## config.mk

```make
export PLATFORM = ihp-sg13g2
export DESIGN_NAME = dt_table_walker
export DESIGN_NICKNAME = d
export VERILOG_FILES = /design/src/rtl/dt_walker_pkg.sv /design/src/rtl/dt_node_table.sv /design/src/rtl/dt_table_walker.sv
export SDC_FILE = /design/constraint.sdc
export NUM_CORES = 1
export LEC_CHECK = 0
export ABC_AREA = 1
export BUFFER_PORTS_ARGS = -buffer_cell sg13g2_buf_2
export CAP_MARGIN = 40
export CORE_MARGIN = 17
export CORE_UTILIZATION = 60
export CTS_CLUSTER_DIAMETER = 150
export CTS_CLUSTER_SIZE = 8
export DETAILED_ROUTE_END_ITERATION = 8
export HOLD_SLACK_MARGIN = 0.15
export PLACE_DENSITY = 0.78
export SYNTH_ARGS = -nofsm -noshare
export SYNTH_HDL_FRONTEND = slang
export SYNTH_SLANG_ARGS = --single-unit
export TNS_END_PERCENT = 30
```

## constraint.sdc

```tcl
create_clock -name clk -period 3.4 [get_ports clk]
set_clock_uncertainty 0.1 [all_clocks]
set_input_delay 0 -clock clk [delete_from_list [all_inputs] [get_ports clk]]
set_output_delay 0 -clock clk [all_outputs]
set_load 0.005 [all_outputs]
```

## src/rtl/dt_walker_pkg.sv

```systemverilog
// Shared definitions for the table-driven decision-tree walker: node-word layout,
// FSM encodings and a node packing helper.
package dt_walker_pkg;

   localparam int NODES_DEF = 32;
   localparam int AW_DEF    = 5;
   localparam int FEAT_W    = 3;
   localparam int WORD_W    = 4 + 2 * AW_DEF;

   // Node word, MSB first: leaf, feat[2:0], fchild[aw-1:0], tchild[aw-1:0]
   function automatic int tchild_lsb(input int aw);
      return 0;
   endfunction

   function automatic int fchild_lsb(input int aw);
      return aw;
   endfunction

   function automatic int feat_lsb(input int aw);
      return 2 * aw;
   endfunction

   function automatic int leaf_bit(input int aw);
      return 2 * aw + 3;
   endfunction

   localparam logic [1:0] ST_IDLE = 2'd0;
   localparam logic [1:0] ST_WALK = 2'd1;
   localparam logic [1:0] ST_DONE = 2'd2;

   typedef logic [WORD_W-1:0] node_word_t;

   localparam node_word_t LEAF_RESET = {1'b1, {(WORD_W-1){1'b0}}};

   function automatic node_word_t pack_node(input logic              leaf,
                                            input logic [FEAT_W-1:0] feat,
                                            input logic [AW_DEF-1:0] fchild,
                                            input logic [AW_DEF-1:0] tchild);
      return {leaf, feat, fchild, tchild};
   endfunction

endpackage

```

## src/rtl/dt_node_table.sv

```systemverilog
// Flop-based node table: one synchronous write port, one combinational read port,
// every entry returns to RESET_WORD on reset.
module dt_node_table #(
   parameter int              NODES      = 32,
   parameter int              AW         = 5,
   parameter int              WW         = 14,
   parameter logic [WW-1:0]   RESET_WORD = '0
) (
   input  logic          clk,
   input  logic          rst,
   input  logic          we,
   input  logic [AW-1:0] waddr,
   input  logic [WW-1:0] wdata,
   input  logic [AW-1:0] raddr,
   output logic [WW-1:0] rdata
);

   logic [WW-1:0] mem [NODES];

   always_ff @(posedge clk) begin
      if (rst) begin
         for (int i = 0; i < NODES; i++) begin
            mem[i] <= RESET_WORD;
         end
      end else if (we) begin
         mem[waddr] <= wdata;
      end
   end

   assign rdata = mem[raddr];

endmodule

```

## src/rtl/dt_table_walker.sv

```systemverilog
// Reprogrammable decision-tree classifier: walks the node table one node per clock
// for each accepted 8-bit sample and returns class, depth and a depth-guard flag.
module dt_table_walker
   import dt_walker_pkg::*;
#(
   parameter int NODES     = 32,
   parameter int AW        = $clog2(NODES),
   parameter int MAX_DEPTH = 8
) (
   input  logic                           clk,
   input  logic                           rst,
   input  logic                           cfg_we,
   input  logic [AW-1:0]                  cfg_addr,
   input  logic [4+2*AW-1:0]              cfg_wdata,
   output logic                           cfg_err,
   input  logic                           in_valid,
   output logic                           in_ready,
   input  logic [7:0]                     in_data,
   output logic                           out_valid,
   input  logic                           out_ready,
   output logic [1:0]                     out_class,
   output logic [$clog2(MAX_DEPTH+1)-1:0] out_depth,
   output logic                           out_err
);

   localparam int WW       = 4 + 2 * AW;
   localparam int DW       = $clog2(MAX_DEPTH + 1);
   localparam int LEAF_B   = leaf_bit(AW);
   localparam int FEAT_LSB = feat_lsb(AW);
   localparam int FCH_LSB  = fchild_lsb(AW);
   localparam int TCH_LSB  = tchild_lsb(AW);

   logic [1:0]        state;
   logic [7:0]        sample;
   logic [AW-1:0]     cur;
   logic [DW-1:0]     depth;
   logic [WW-1:0]     node;
   logic [FEAT_W-1:0] feat;
   logic [AW-1:0]     next_child;
   logic              is_leaf;
   logic              table_we;

   // Writes outside IDLE are dropped so the table never changes under a walk.
   assign table_we = cfg_we && (state == ST_IDLE);

   dt_node_table #(
      .NODES      (NODES),
      .AW         (AW),
      .WW         (WW),
      .RESET_WORD ({1'b1, {(WW-1){1'b0}}})
   ) u_table (
      .clk   (clk),
      .rst   (rst),
      .we    (table_we),
      .waddr (cfg_addr),
      .wdata (cfg_wdata),
      .raddr (cur),
      .rdata (node)
   );

   assign is_leaf    = node[LEAF_B];
   assign feat       = node[FEAT_LSB +: FEAT_W];
   assign next_child = sample[feat] ? node[TCH_LSB +: AW] : node[FCH_LSB +: AW];

   assign in_ready  = (state == ST_IDLE);
   assign out_valid = (state == ST_DONE);

   always_ff @(posedge clk) begin
      if (rst) begin
         state     <= ST_IDLE;
         sample    <= '0;
         cur       <= '0;
         depth     <= '0;
         out_class <= '0;
         out_depth <= '0;
         out_err   <= 1'b0;
         cfg_err   <= 1'b0;
      end else begin
         cfg_err <= cfg_we && (state != ST_IDLE);
         case (state)
            ST_IDLE: begin
               if (in_valid) begin
                  sample <= in_data;
                  cur    <= '0;
                  depth  <= '0;
                  state  <= ST_WALK;
               end
            end
            ST_WALK: begin
               if (is_leaf) begin
                  out_class <= node[1:0];
                  out_depth <= depth;
                  out_err   <= 1'b0;
                  state     <= ST_DONE;
               end else if (depth == DW'(MAX_DEPTH)) begin
                  out_class <= 2'b00;
                  out_depth <= DW'(MAX_DEPTH);
                  out_err   <= 1'b1;
                  state     <= ST_DONE;
               end else begin
                  cur   <= next_child;
                  depth <= depth + DW'(1);
               end
            end
            ST_DONE: begin
               if (out_ready) begin
                  state <= ST_IDLE;
               end
            end
            default: state <= ST_IDLE;
         endcase
      end
   end

endmodule

```

-- After elaboration in Yosys (flattened, before gate mapping)
Memories as Yosys holds them, arrays and structs flattened. A register that Yosys moved wholly into a read port is not among the register bits.
Cells that the tools add are included.
- bits in writable memories: 448
- flip-flop bits (word level): 27
- memories: 1
- word-level logic and storage cells: 62
- output and inout port bits: 10
- memories (name ; words ; width ; read ports ; clocked after Yosys merged registers in ; wr ports ; line ; source):
    u_table.mem ; 32 ; 14 ; 1 ; 1 ; 32 ; dt_node_table.sv:18 ; logic [WW-1:0] mem [NODES];
- order comparisons: 1
- $add $sub $neg: 1
- multiplexer cells: 32
- reduce and logical (&&, ||, !) cells: 11
- eq/ne operators: 8
- operators with widths (operator ; number):
    $mux 5 ; 7
    $mux 4 ; 5
    $mux 14 ; 1
    $reduce_or 14->1 ; 1
    $mux 2 ; 6
    $pmux 5 s2 ; 1
    $mux 1 ; 9
    $pmux 4 s2 ; 1
    $ne 2x2->1 const B ; 3
    $pmux 2 s3 ; 1
    $reduce_bool 2->1 ; 3
    $add 4x1->4 const B ; 1
    $eq 4x4->1 const B ; 1
    $lt 3x4->1 const B ; 1
    $reduce_and 2->1 ; 2
    $reduce_and 4->1 ; 1
    $bmux 1 s3 ; 1
    $ne 3x3->1 const B ; 1
    $reduce_and 3->1 ; 1
    $eq 2x1->1 const B ; 1
    $eq 2x2->1 const B ; 1
    $logic_and 1x1->1 ; 2
    $logic_not 2->1 ; 1
    $ne 2x1->1 const B ; 1

-- Depth between registers and ports, before layout
Gate-level depths: netlist of the first run.
- depth in word-level cells: 8
- gate-level depth with buffers: 18
- mapped depth without buffers: 15

-- By module
A second synthesis of the first run with hierarchy kept.
- cell total of the unflattened synthesis: 2930
- area, all modules: 47686.5 sq um
- by module, submodules not included (module ; cells each ; seq. area each (sq um) ; instances ; area an instance (sq um)):
    dt_node_table ; 2773 ; 21947.0 ; 1 ; 45280.8
    dt_table_walker ; 157 ; 1322.7 ; 1 ; 2405.7

-- Worst setup path before layout of the first run
OpenSTA, ideal clock, no wires.
- path kind: reg2reg
- start: register (tool-made name)
- end: register (tool-made name)
- period minus slack after synthesis: 1578 ps
- stages on the path, launching flop included: 15
- setup slack: 1822 ps
- data arrival time: 1351 ps
- buffers on the path: 7
- cells stage by stage: dfrbpq_1 > buf_16 > buf_16 > buf_16 > buf_16 > buf_8 > buf_8 > buf_4 > o21ai_1 > a21o_1 > a221oi_1 > nor2_1 > nand3_1 > nand3_1 > a21oi_2

==> impl_metrics.csv, run 1 <==
group,metric,value,unit
yosys,number_of_synthesized_register_bits,480,
placed_design,dpl_worst_slack,0.7728,ns
cts,cts_setup_buffers,0,
yosys,share_of_the_synthesized_area_in_compound_gates_ao_oa_aoi_oai,14.94,%
routing,dr.first_iter.drc_count,1706,
floorplan,start_util,60.85,%
routing,route.antenna.remaining_nets,0,
global_routing,grt_first_pass_wirelength,151600,microns
critical_path,required_time_reported_for_the_critical_path_endpoint,3.59,ns
cts,tritoncts,"built",
floorplan,core-area,72660,sq um
yosys,synth_xor_area_share,0,%
yosys,postSynthCellCount,2753,
floorplan,die_w,305.5,microns
cts,ctsLongestPathBuffers,3,
final_layout,drive_gt1_share,6.288,%
cts,cts_made_buffers,77,
floorplan,fp.dieH,305.5,microns
global_routing,grt_max_degree,17,
yosys,synth_mux_area_share,0.1231,%
global_routing,antenna_found_initial,0,
sta,report.final.slew_viol_count,0,
power_and_ir_drop,cellPowerDensity,257.6,nW/um^2
floorplan,n_tap_cell,0,
yosys,yosysTopAreaCell,"sg13g2_dfrbpq_1",
routing,drt-pass1-iter-count,5,
power_and_ir_drop,worst_ir_drop_vdd,8.254,mV
critical_path,critPathLaunchType,"primary input",
floorplan,rows,71,
global_routing,overflow,0,
final_layout,layoutNonFillerInstCount,3451,
sta,setup-tns-final,0,ns
yosys,synth.yosys.seq_area_share,53.19,%
yosys,yosysWarnings,1,
worst_hold_path,worst_hold_path_type,"primary input to flop",
sta,finalCritPeriodShare,86.26,%
yosys,syn_area_per_cell,16.06,sq um
routing,number_of_vias_per_cell,6.210,
sta,fmaxAchievable,341.0,MHz
yosys,synth_simple_gate_area_share,21.78,%
sta,max_slew_margin,75.30,%
floorplan,dieArea,93300,sq um
critical_path,critical_path.endpoint_type,"flop",
final_layout,total_nets_final,3481,
global_routing,overall_global_routing_resource_usage,13.76,%
cts,clkLatencyLatePin,0.41,ns
yosys,yosys.cell_types.count,33,
final_layout,fillCellCount,3276,
cts,clockRootBuffer,"sg13g2_buf_8",
sta,worst_slew_pin_slew,0.6193,ns
final_layout,area_growth,16.47,%
yosys,synth.cell_area,44210,sq um
run,number_of_maximum_capacitance_constraint_violations,0,
placed_design,globalplace.congestion,0.4961,
routing,drc,0,
routing,total_wire_length_after_detailed_routing,99640,microns
cts,ctsHoldBuffers,72,
sta,final.setup.worst_slack,0.4671,ns
yosys,synth_comb_area_leader,"simple AND/OR/NAND/NOR gates",
cts,clk_transition_reported_paths,0.03,ns
cts,cts_num_sinks,480,
run_status,outcome,"finished with violations",
yosys,synth_top_cells_by_area,"sg13g2_dfrbpq_1 (53%), sg13g2_o21ai_1 (10%), sg13g2_nand2_1 (8.5%)",
cts,total_of_cells_resized_after_clock_tree_synthesis,0,
critical_path,critical_path_peak_fanout,7,
power_and_ir_drop,p_leak,1.648,uW
placed_design,dpl.hpwl,73130,microns
floorplan,pin_count,42,
routing,wl_per_cell,28.87,microns
routing,total_vias_in_the_final_route,21430,
global_routing,grt_pass1_vias,20910,
cts,cts_htree_levels,4,
final_layout,mostFrequentLayoutCell,"sg13g2_nand2_1",
final_layout,antenna_cells_inserted,0,
final_layout,final_cell_mix,"sg13g2_nand2_1 (518), sg13g2_o21ai_1 (511), sg13g2_dfrbpq_1 (480), sg13g2_tiehi (480), sg13g2_buf_1 (279)",
critical_path,critPathKind,"primary input to flop",
sta,finalHoldViolations,0,
sta,drv_fanout,1,
critical_path,worstPathArrival,3.12,ns
sta,final_period_minus_worst_setup_slack,2.933,ns
yosys,synth_top_cell_area_share,53.19,%
final_layout,util_after_layout,70.87,%
sta,rsz_0062_raised_after_global_routing,"false",
placed_design,number_of_i_o_port_buffers,41,
sta,finalSetupViolations,0,
run_status,violations,"max-fanout violations",
placed_design,placedCellCount,3298,
==> cell type report <==
class | instances | area (sq um) | share of cell area, %
Sequential cell | 480 | 23510 | 45.67
Inverter | 162 | 948.9 | 1.843
Clock buffer | 81 | 3652 | 7.093
Multi-Input combinational cell | 1853 | 16290 | 31.64
Tie cell | 480 | 3484 | 6.765
Timing Repair Buffer | 395 | 3600 | 6.991
==> where the power goes <==
part	switching [uW]	total [uW]	internal (uW)
combinational	291	403	112
sequential	18.3	7670	7650
clock	1750	5190	3440
==> cell families after synthesis <==
kind of cell | after synthesis
AO/OA/AOI/OAI | 705
flip-flops | 480
multiplexers | 3
buffers and inverters | 419
AND/OR/NAND/NOR | 1145
other | 1
==> registers in the layout, summed over array words and instances (netlist names), named ones only <==
| signal | count |
|---|---|
| sample | 8 |
| out_depth | 4 |
| u_table.mem | 448 |
| cur | 5 |
| cfg_err | 1 |
| out_class | 2 |
| out_err | 1 |
| depth | 4 |
| state | 2 |
==> Yosys cell counts <==
cell,n
sg13g2_inv_2,5
sg13g2_a21o_1,12
sg13g2_nor3_1,13
sg13g2_nand2b_2,5
sg13g2_buf_2,70
sg13g2_nor4_2,1
sg13g2_nand2_2,22
sg13g2_or2_1,1
sg13g2_buf_8,21
sg13g2_nand3b_1,12
sg13g2_a21oi_1,121
sg13g2_buf_4,85
sg13g2_nand3_1,266
sg13g2_nor2_1,28
sg13g2_and2_1,2
sg13g2_mux2_1,3
sg13g2_nor4_1,3
sg13g2_nand2_1,518
sg13g2_tiehi,1
sg13g2_nand2b_1,220
sg13g2_buf_1,68
sg13g2_buf_16,13
sg13g2_nor3_2,4
sg13g2_inv_16,2
sg13g2_nor2b_2,1
sg13g2_dfrbpq_1,480
sg13g2_o21ai_1,511
sg13g2_inv_1,155
sg13g2_a22oi_1,45
sg13g2_a21oi_2,12
sg13g2_a221oi_1,4
sg13g2_nor2_2,40
sg13g2_nor2b_1,9
==> metrics by stage <==
step,hold slack (ns),power (uW),cell area [sq um]
2_1_floorplan,0.0007842,7950,47690
3_3_place_gp,0.08021,8049,46660
3_5_place_dp,0.09118,8056,46660
4_1_cts,0.1501,13220,51490
5_1_grt,0.1661,13500,51490
6_report,0.1856,13260,51490
==> layer usage <==
layer,vias to the layer above,routed length (microns),global-route usage (%)
Metal1,10370,-,-
Metal2,10050,49740,34.56
Metal3,993,43290,21.34
Metal4,16,6499,0.5324
Metal5,-,109,0
==> path summary, 6_finish.rpt <==
path,startpoint,end,slack [ns],cells after the start
max,cfg_we,u_table.mem[9][0],0.47,14
min,cfg_wdata[5],u_table.mem[14][5],0.19,4
max reg2reg,flop,state[1],0.61,13
min reg2reg,u_table.mem[6][9],u_table.mem[6][9],0.19,2
==> worst max-delay path: stages <==
cell and delay (ns):
sg13g2_dlygate4sd3_1 0.34, sg13g2_buf_2 0.07, sg13g2_dlygate4sd3_1 0.37, sg13g2_inv_1 0.07, sg13g2_nor4_1 0.21, sg13g2_nand2b_1 0.15, sg13g2_nor2_1 0.32, sg13g2_dlygate4sd3_1 0.61
sg13g2_nand2_1 0.26, sg13g2_inv_1 0.11, sg13g2_nor2_2 0.09, sg13g2_nand2_1 0.06, sg13g2_o21ai_1 0.05, sg13g2_dlygate4sd3_1 0.39
No activity file was read; power rests on OpenSTA's default activity.
==> run 2, diff against run 1 <==
==> constraint.sdc (replaced) <==
create_clock -name clk -period 3 [get_ports clk]
set_clock_uncertainty 0.1 [all_clocks]
set_input_delay 0 -clock clk [delete_from_list [all_inputs] [get_ports clk]]
set_output_delay 0 -clock clk [all_outputs]
set_load 0.005 [all_outputs]
==> impl_metrics.csv, run 2 (synthesis gave the netlist of run 1 again) <==
group,metric,value,unit
run_status,outcome,"finished with violations",
run_status,violations,"max-fanout violations",
critical_path,required_time_reported_for_the_critical_path_endpoint,3.16,ns
critical_path,max_stage_delay,0.42,ns
power_and_ir_drop,combinational_cell_fraction_of_total_power,3.0,%
placed_design,placedCellCount,3311,
sta,worst_slew_pin_slew,0.6417,ns
final_layout,mostFrequentLayoutCell,"sg13g2_nand2_1",
sta,finalSetupViolations,0,
global_routing,overflow,0,
final_layout,antenna_cells_inserted,0,
final_layout,total_nets_final,3488,
cts,clkLatencyLatePin,0.41,ns
final_layout,reg_top3,"u_table.mem (448), sample (8), cur (5)",
sta,drv_fanout,1,
power_and_ir_drop,seqPwrFrac,57.8,%
power_and_ir_drop,power_report.internal_total,12690,uW
sta,report.final.slew_viol_count,0,
critical_path,critical_path_peak_fanout,8,
floorplan,start_util,60.85,%
floorplan,core-area,72660,sq um
placed_design,dpl.hpwl,73760,microns
final_layout,registers.top_by_ff_count,"u_table.mem",
critical_path,worstPathArrival,3.15,ns
placed_design,place_area,46760,sq um
floorplan,die_w,305.5,microns
critical_path,path_cells,"dlygate4sd3_1, buf_2, dlygate4sd3_1, inv_1, nor4_1, nand2_1, nor2_1, dlygate4sd3_1, buf_2, nand2_1, dlygate4sd3_1, inv_1, nor2_2, buf_1, nand2_1, o21ai_1",
global_routing,antenna_found_initial,0,
routing,wl_per_cell,28.82,microns
floorplan,rows,71,
cts,clockRootBuffer,"sg13g2_buf_8",
floorplan,fp.dieH,305.5,microns
cts,ctsLongestPathBuffers,3,
routing,drc,0,
cts,total_of_cells_resized_after_clock_tree_synthesis,0,
final_layout,fillCellCount,3283,
sta,setup-tns-final,0,ns
run,number_of_maximum_capacitance_constraint_violations,0,
cts,clk_transition_reported_paths,0.02,ns
critical_path,worst_path_most_repeated_cell,"sg13g2_dlygate4sd3_1",
final_layout,postLayoutCellArea,51490,sq um
power_and_ir_drop,p_clk_share,39.2,%
global_routing,grt_first_pass_wirelength,151000,microns
global_routing,grt_max_degree,17,
power_and_ir_drop,p_leak,1.652,uW
cts,tritoncts,"built",
routing,total_vias_in_the_final_route,21350,
final_layout,largest_register_ffs,448,
critical_path,cpMaxStageDelayCell,"sg13g2_dlygate4sd3_1",
floorplan,pin_count,42,
cts,ctsHoldBuffers,66,
sta,max_slew_margin,74.41,%
cts,cts_made_buffers,77,
routing,total_wire_length_after_detailed_routing,99650,microns
cts,cts_setup_buffers,0,
critical_path,critical_path.endpoint_type,"flop",
final_layout,drive_gt1_share,6.333,%
critical_path,critPathLaunchType,"primary input",
sta,finalHoldViolations,0,
final_layout,area_growth,16.47,%
floorplan,dieArea,93300,sq um
cts,cts_htree_levels,4,
sta,rsz_0062_raised_after_global_routing,"false",
final_layout,final_cell_mix,"sg13g2_nand2_1 (518), sg13g2_o21ai_1 (511), sg13g2_dfrbpq_1 (480), sg13g2_tiehi (480), sg13g2_buf_1 (290)",
sta,fin_hold_ws,0.1841,ns
sta,final_period_minus_worst_setup_slack,2.988,ns
floorplan,n_tap_cell,0,
global_routing,grt_pass1_vias,20920,
power_and_ir_drop,power_switching,2335,uW
placed_design,number_of_i_o_port_buffers,41,
global_routing,overall_global_routing_resource_usage,13.70,%
critical_path,critPathKind,"primary input to flop",
sta,fmaxAchievable,334.7,MHz
routing,number_of_vias_per_cell,6.173,
final_layout,layoutNonFillerInstCount,3458,
power_and_ir_drop,cellPowerDensity,291.9,nW/um^2
sta,finalCritPeriodShare,99.60,%
worst_hold_path,worst_hold_path_type,"flop to flop",
power_and_ir_drop,switching_share,15.54,%
routing,route.antenna.remaining_nets,0,
placed_design,globalplace.congestion,0.5416,
cts,cts_num_sinks,480,
power_and_ir_drop,worst_ir_drop_vdd,10.62,mV
routing,dr.first_iter.drc_count,1375,
routing,drt-pass1-iter-count,5,
==> run 2: changes by cell type in the layout (fill, tap and decap cells not counted) <==
cell                  delta
sg13g2_buf_1            +11
sg13g2_dlygate4sd3_1     -6
sg13g2_buf_2             +2
==> run 2: cell type report <==
class / instances / area, sq um / share of cell area [%]
sequential: 480 / 23510 / 45.67
multi-input combinational: 1853 / 16290 / 31.64
clock buffer: 81 / 3652 / 7.093
timing repair buffer: 402 / 3600 / 6.991
tie: 480 / 3484 / 6.765
inverter: 162 / 948.9 / 1.843
==> run 2: path summary, 6_finish.rpt <==
| kind | startpoint | slack [ns] | cells after the start | end |
|---|---|---|---|---|
| setup / recovery | cfg_we | 0.01 | 16 | u_table.mem[22][10] |
| hold / removal | u_table.mem[12][3] | 0.18 | 2 | u_table.mem[12][3] |
| setup reg to reg | state[1] | 0.18 | 12 | u_table.mem[22][10] |
| hold reg to reg | u_table.mem[12][3] | 0.18 | 2 | u_table.mem[12][3] |
==> run 2: layer usage <==
| metal | up-vias | GRT usage (%) | wire length (microns) |
|---|---|---|---|
| Metal5 | - | 0.03661 | 82 |
| Metal4 | 6 | 0.6871 | 6204 |
| Metal3 | 930 | 21.22 | 43280 |
| Metal2 | 10010 | 34.22 | 50080 |
| Metal1 | 10410 | - | - |
==> run 2: metrics by stage <==
stage / setup WS [ns] / total power, uW / utilization, %
finish: 0.01209 / 15030 / 70.87
global route: 0.01095 / 15300 / 70.87
CTS: 0.3381 / 14980 / 70.87
detailed placement: 0.4158 / 9129 / 64.36
global placement: 0.5148 / 9123 / 64.36
floorplan: 1.422 / 9010 / -
==> run 2: power groups by stage <==
stage               clock network (uW)  registers (uW)  logic, uW
CTS                               5860            8690        420
finish                            5890            8700        447
floorplan                            0            8750        257
global route                      6110            8690        488
detailed placement                   0            8760        366
global placement                     0            8760        361
==> run 2: worst max-delay path: cells and delay by family <==
kind | cells | cell delay, ns
AO/OA/AOI/OAI | 1 | 0.09
buffers and inverters | 9 | 2.17
AND/OR/NAND/NOR | 6 | 0.90
==> run 3, diff against run 2 <==
--- a/config.mk
+++ b/config.mk
@@ -8,13 +8,15 @@
 export ABC_AREA = 1
 export BUFFER_PORTS_ARGS = -buffer_cell sg13g2_buf_2
 export CAP_MARGIN = 40
+export CELL_PAD_IN_SITES_DETAIL_PLACEMENT = 1
+export CELL_PAD_IN_SITES_GLOBAL_PLACEMENT = 2
 export CORE_MARGIN = 17
-export CORE_UTILIZATION = 60
+export CORE_UTILIZATION = 42
 export CTS_CLUSTER_DIAMETER = 150
 export CTS_CLUSTER_SIZE = 8
 export DETAILED_ROUTE_END_ITERATION = 8
 export HOLD_SLACK_MARGIN = 0.15
-export PLACE_DENSITY = 0.78
+export PLACE_DENSITY = 0.79
 export SYNTH_ARGS = -nofsm -noshare
 export SYNTH_HDL_FRONTEND = slang
 export SYNTH_SLANG_ARGS = --single-unit
==> impl_metrics.csv, run 3 (synthesis gave the netlist of run 1 again) <==
group,metric,value,unit
placed_design,dpl.hpwl,88640,microns
global_routing,antenna_found_initial,1,
routing,total_wire_length_after_detailed_routing,114800,microns
critical_path,worstPathArrival,2.74,ns
final_layout,area_growth,16.76,%
power_and_ir_drop,p_clk_share,39.4,%
floorplan,die_w,358.4,microns
routing,total_vias_in_the_final_route,20470,
final_layout,reg_top3,"u_table.mem (448), sample (8), cur (5)",
floorplan,rows,85,
global_routing,grt_pass1_vias,22040,
cts,clk_transition_reported_paths,0.03,ns
routing,route.antenna.remaining_nets,0,
run_status,outcome,"finished with violations",
final_layout,antenna_cells_inserted,0,
sta,finalHoldViolations,0,
cts,ctsLongestPathBuffers,3,
power_and_ir_drop,cellPowerDensity,292.9,nW/um^2
final_layout,drive_gt1_share,6.500,%
sta,worst_slew_pin_slew,0.7936,ns
sta,final_period_minus_worst_setup_slack,2.643,ns
critical_path,worst_path_dominant_cell_family,"buffers and inverters",
sta,rsz_0062_raised_after_global_routing,"false",
final_layout,largest_register_ffs,448,
global_routing,grt_first_pass_wirelength,169900,microns
sta,drv_fanout,1,
critical_path,critical_path_peak_fanout,8,
run,number_of_maximum_capacitance_constraint_violations,0,
power_and_ir_drop,report.power.total,15120,uW
routing,wl_per_cell,33.02,microns
global_routing,gr-usage-metal4,0.02293,%
global_routing,overflow,0,
floorplan,core-area,104100,sq um
global_routing,use_metal2,26.84,%
cts,cts_htree_levels,4,
critical_path,critical_path.endpoint_type,"flop",
routing,drc,0,
critical_path,critPathLaunchType,"flop",
final_layout,util_after_layout,49.59,%
sta,finalCritPeriodShare,88.11,%
sta,max_slew_margin,68.35,%
final_layout,registers.top_by_ff_count,"u_table.mem",
cts,clockRootBuffer,"sg13g2_buf_16",
run_status,violations,"max-fanout violations",
critical_path,cpMaxStageDelayCell,"sg13g2_a221oi_1",
routing,number_of_vias_per_cell,5.887,
final_layout,mostFrequentLayoutCell,"sg13g2_nand2_1",
critical_path,critical_path.n_buffers_inverters,4,
cts,clkLatencyLatePin,0.34,ns
critical_path,path_cells,"buf_2, buf_1, buf_1, buf_1, o21ai_1, o21ai_1, a22oi_1, a221oi_1, nor2_1, nand3_1, nand3_1, a21oi_2",
global_routing,grt_util_metal3,20.16,%
sta,report.final.slew_viol_count,0,
sta,finalSetupViolations,0,
critical_path,required_time_reported_for_the_critical_path_endpoint,3.10,ns
floorplan,start_util,42.47,%
placed_design,placedCellCount,3335,
sta,fin_hold_ws,0.1840,ns
final_layout,layoutNonFillerInstCount,3477,
power_and_ir_drop,switching_share,15.86,%
cts,cts_made_buffers,77,
placed_design,globalplace.congestion,0.4812,
global_routing,grt_max_degree,17,
placed_design,number_of_i_o_port_buffers,41,
final_layout,fillCellCount,7155,
power_and_ir_drop,combinational_cell_fraction_of_total_power,3.1,%
cts,cts_num_sinks,480,
floorplan,pin_count,42,
routing,drt-pass1-iter-count,5,
power_and_ir_drop,seqPwrFrac,57.5,%
floorplan,fp.dieH,358.4,microns
power_and_ir_drop,worst_ir_drop_vdd,9.580,mV
global_routing,overall_global_routing_resource_usage,11.61,%
routing,dr.first_iter.drc_count,965,
cts,tritoncts,"built",
global_routing,most_crowded_layer_gr,"Metal2",
final_layout,final_cell_mix,"sg13g2_nand2_1 (518), sg13g2_o21ai_1 (511), sg13g2_dfrbpq_1 (480), sg13g2_tiehi (480), sg13g2_buf_1 (307)",
cts,total_of_cells_resized_after_clock_tree_synthesis,0,
critical_path,critPathKind,"flop to flop",
floorplan,n_tap_cell,0,
final_layout,total_nets_final,3507,
power_and_ir_drop,p_leak,3.221,uW
floorplan,dieArea,128500,sq um
critical_path,worst_path_most_repeated_cell,"sg13g2_buf_1",
power_and_ir_drop,power_report.internal_total,12720,uW
critical_path,max_stage_delay,0.39,ns
sta,setup-tns-final,0,ns
power_and_ir_drop,power_switching,2398,uW
sta,fmaxAchievable,378.3,MHz
worst_hold_path,worst_hold_path_type,"flop to flop",
## run 3: changes by cell type in the layout (fill, tap and decap cells not counted), sizes merged
cell and change:
buf +24, dlygate4sd3 -5
## run 3: what timing repair did
item / 4_1_cts / 5_1_grt
setup buffers: 0 / 0
hold buffers: 61 / 0
hold endpoints to repair: 220 / 0
## run 3: path summary, 6_finish.rpt
path                           start                  to  slack (ns)  depth (start not counted)
hold / removal    u_table.mem[30][0]  u_table.mem[30][0]        0.18                          2
setup reg to reg                flop                flop        0.36                         12
setup / recovery                flop                flop        0.36                         12
hold reg to reg   u_table.mem[30][0]  u_table.mem[30][0]        0.18                          2
## run 3: final cells by class
cell class | count | area, sq um | area share [%]
tie | 480 | 3484 | 6.749
sequential | 480 | 23510 | 45.55
inverter | 162 | 948.9 | 1.838
multi-input combinational | 1853 | 16290 | 31.56
timing repair buffer | 421 | 3705 | 7.177
clock buffer | 81 | 3674 | 7.118
## run 3: per-layer routing
layer | wire length [microns] | up-vias
Metal5 | 50 | -
Metal2 | 57680 | 9703
Metal3 | 54750 | 312
Metal4 | 2332 | 7
Metal1 | - | 10450
## run 3: power groups by stage
stage / registers, uW / clock network [uW] / logic (uW)
after global placement: 8760 / 0 / 393
after CTS: 8690 / 5990 / 450
after detailed placement: 8760 / 0 / 398
after floorplan: 8750 / 0 / 257
final: 8690 / 5960 / 464
after global routing: 8690 / 6240 / 517
## run 3: metrics by stage
| stage | instance area (sq um) | worst slack (ns) |
|---|---|---|
| 2_1_floorplan | 47690 | 1.422 |
| 6_report | 51620 | 0.3568 |
| 3_5_place_dp | 46950 | 0.3902 |
| 5_1_grt | 51620 | 0.1645 |
| 3_3_place_gp | 46950 | 0.4413 |
| 4_1_cts | 51620 | 0.3700 |
## run 3: tightest hold or removal path, delay by kind of cell, from the launching register on
kind            cells  cell delay [ns]
simple gates        1             0.04
flops               1             0.17
compound gates      1             0.04
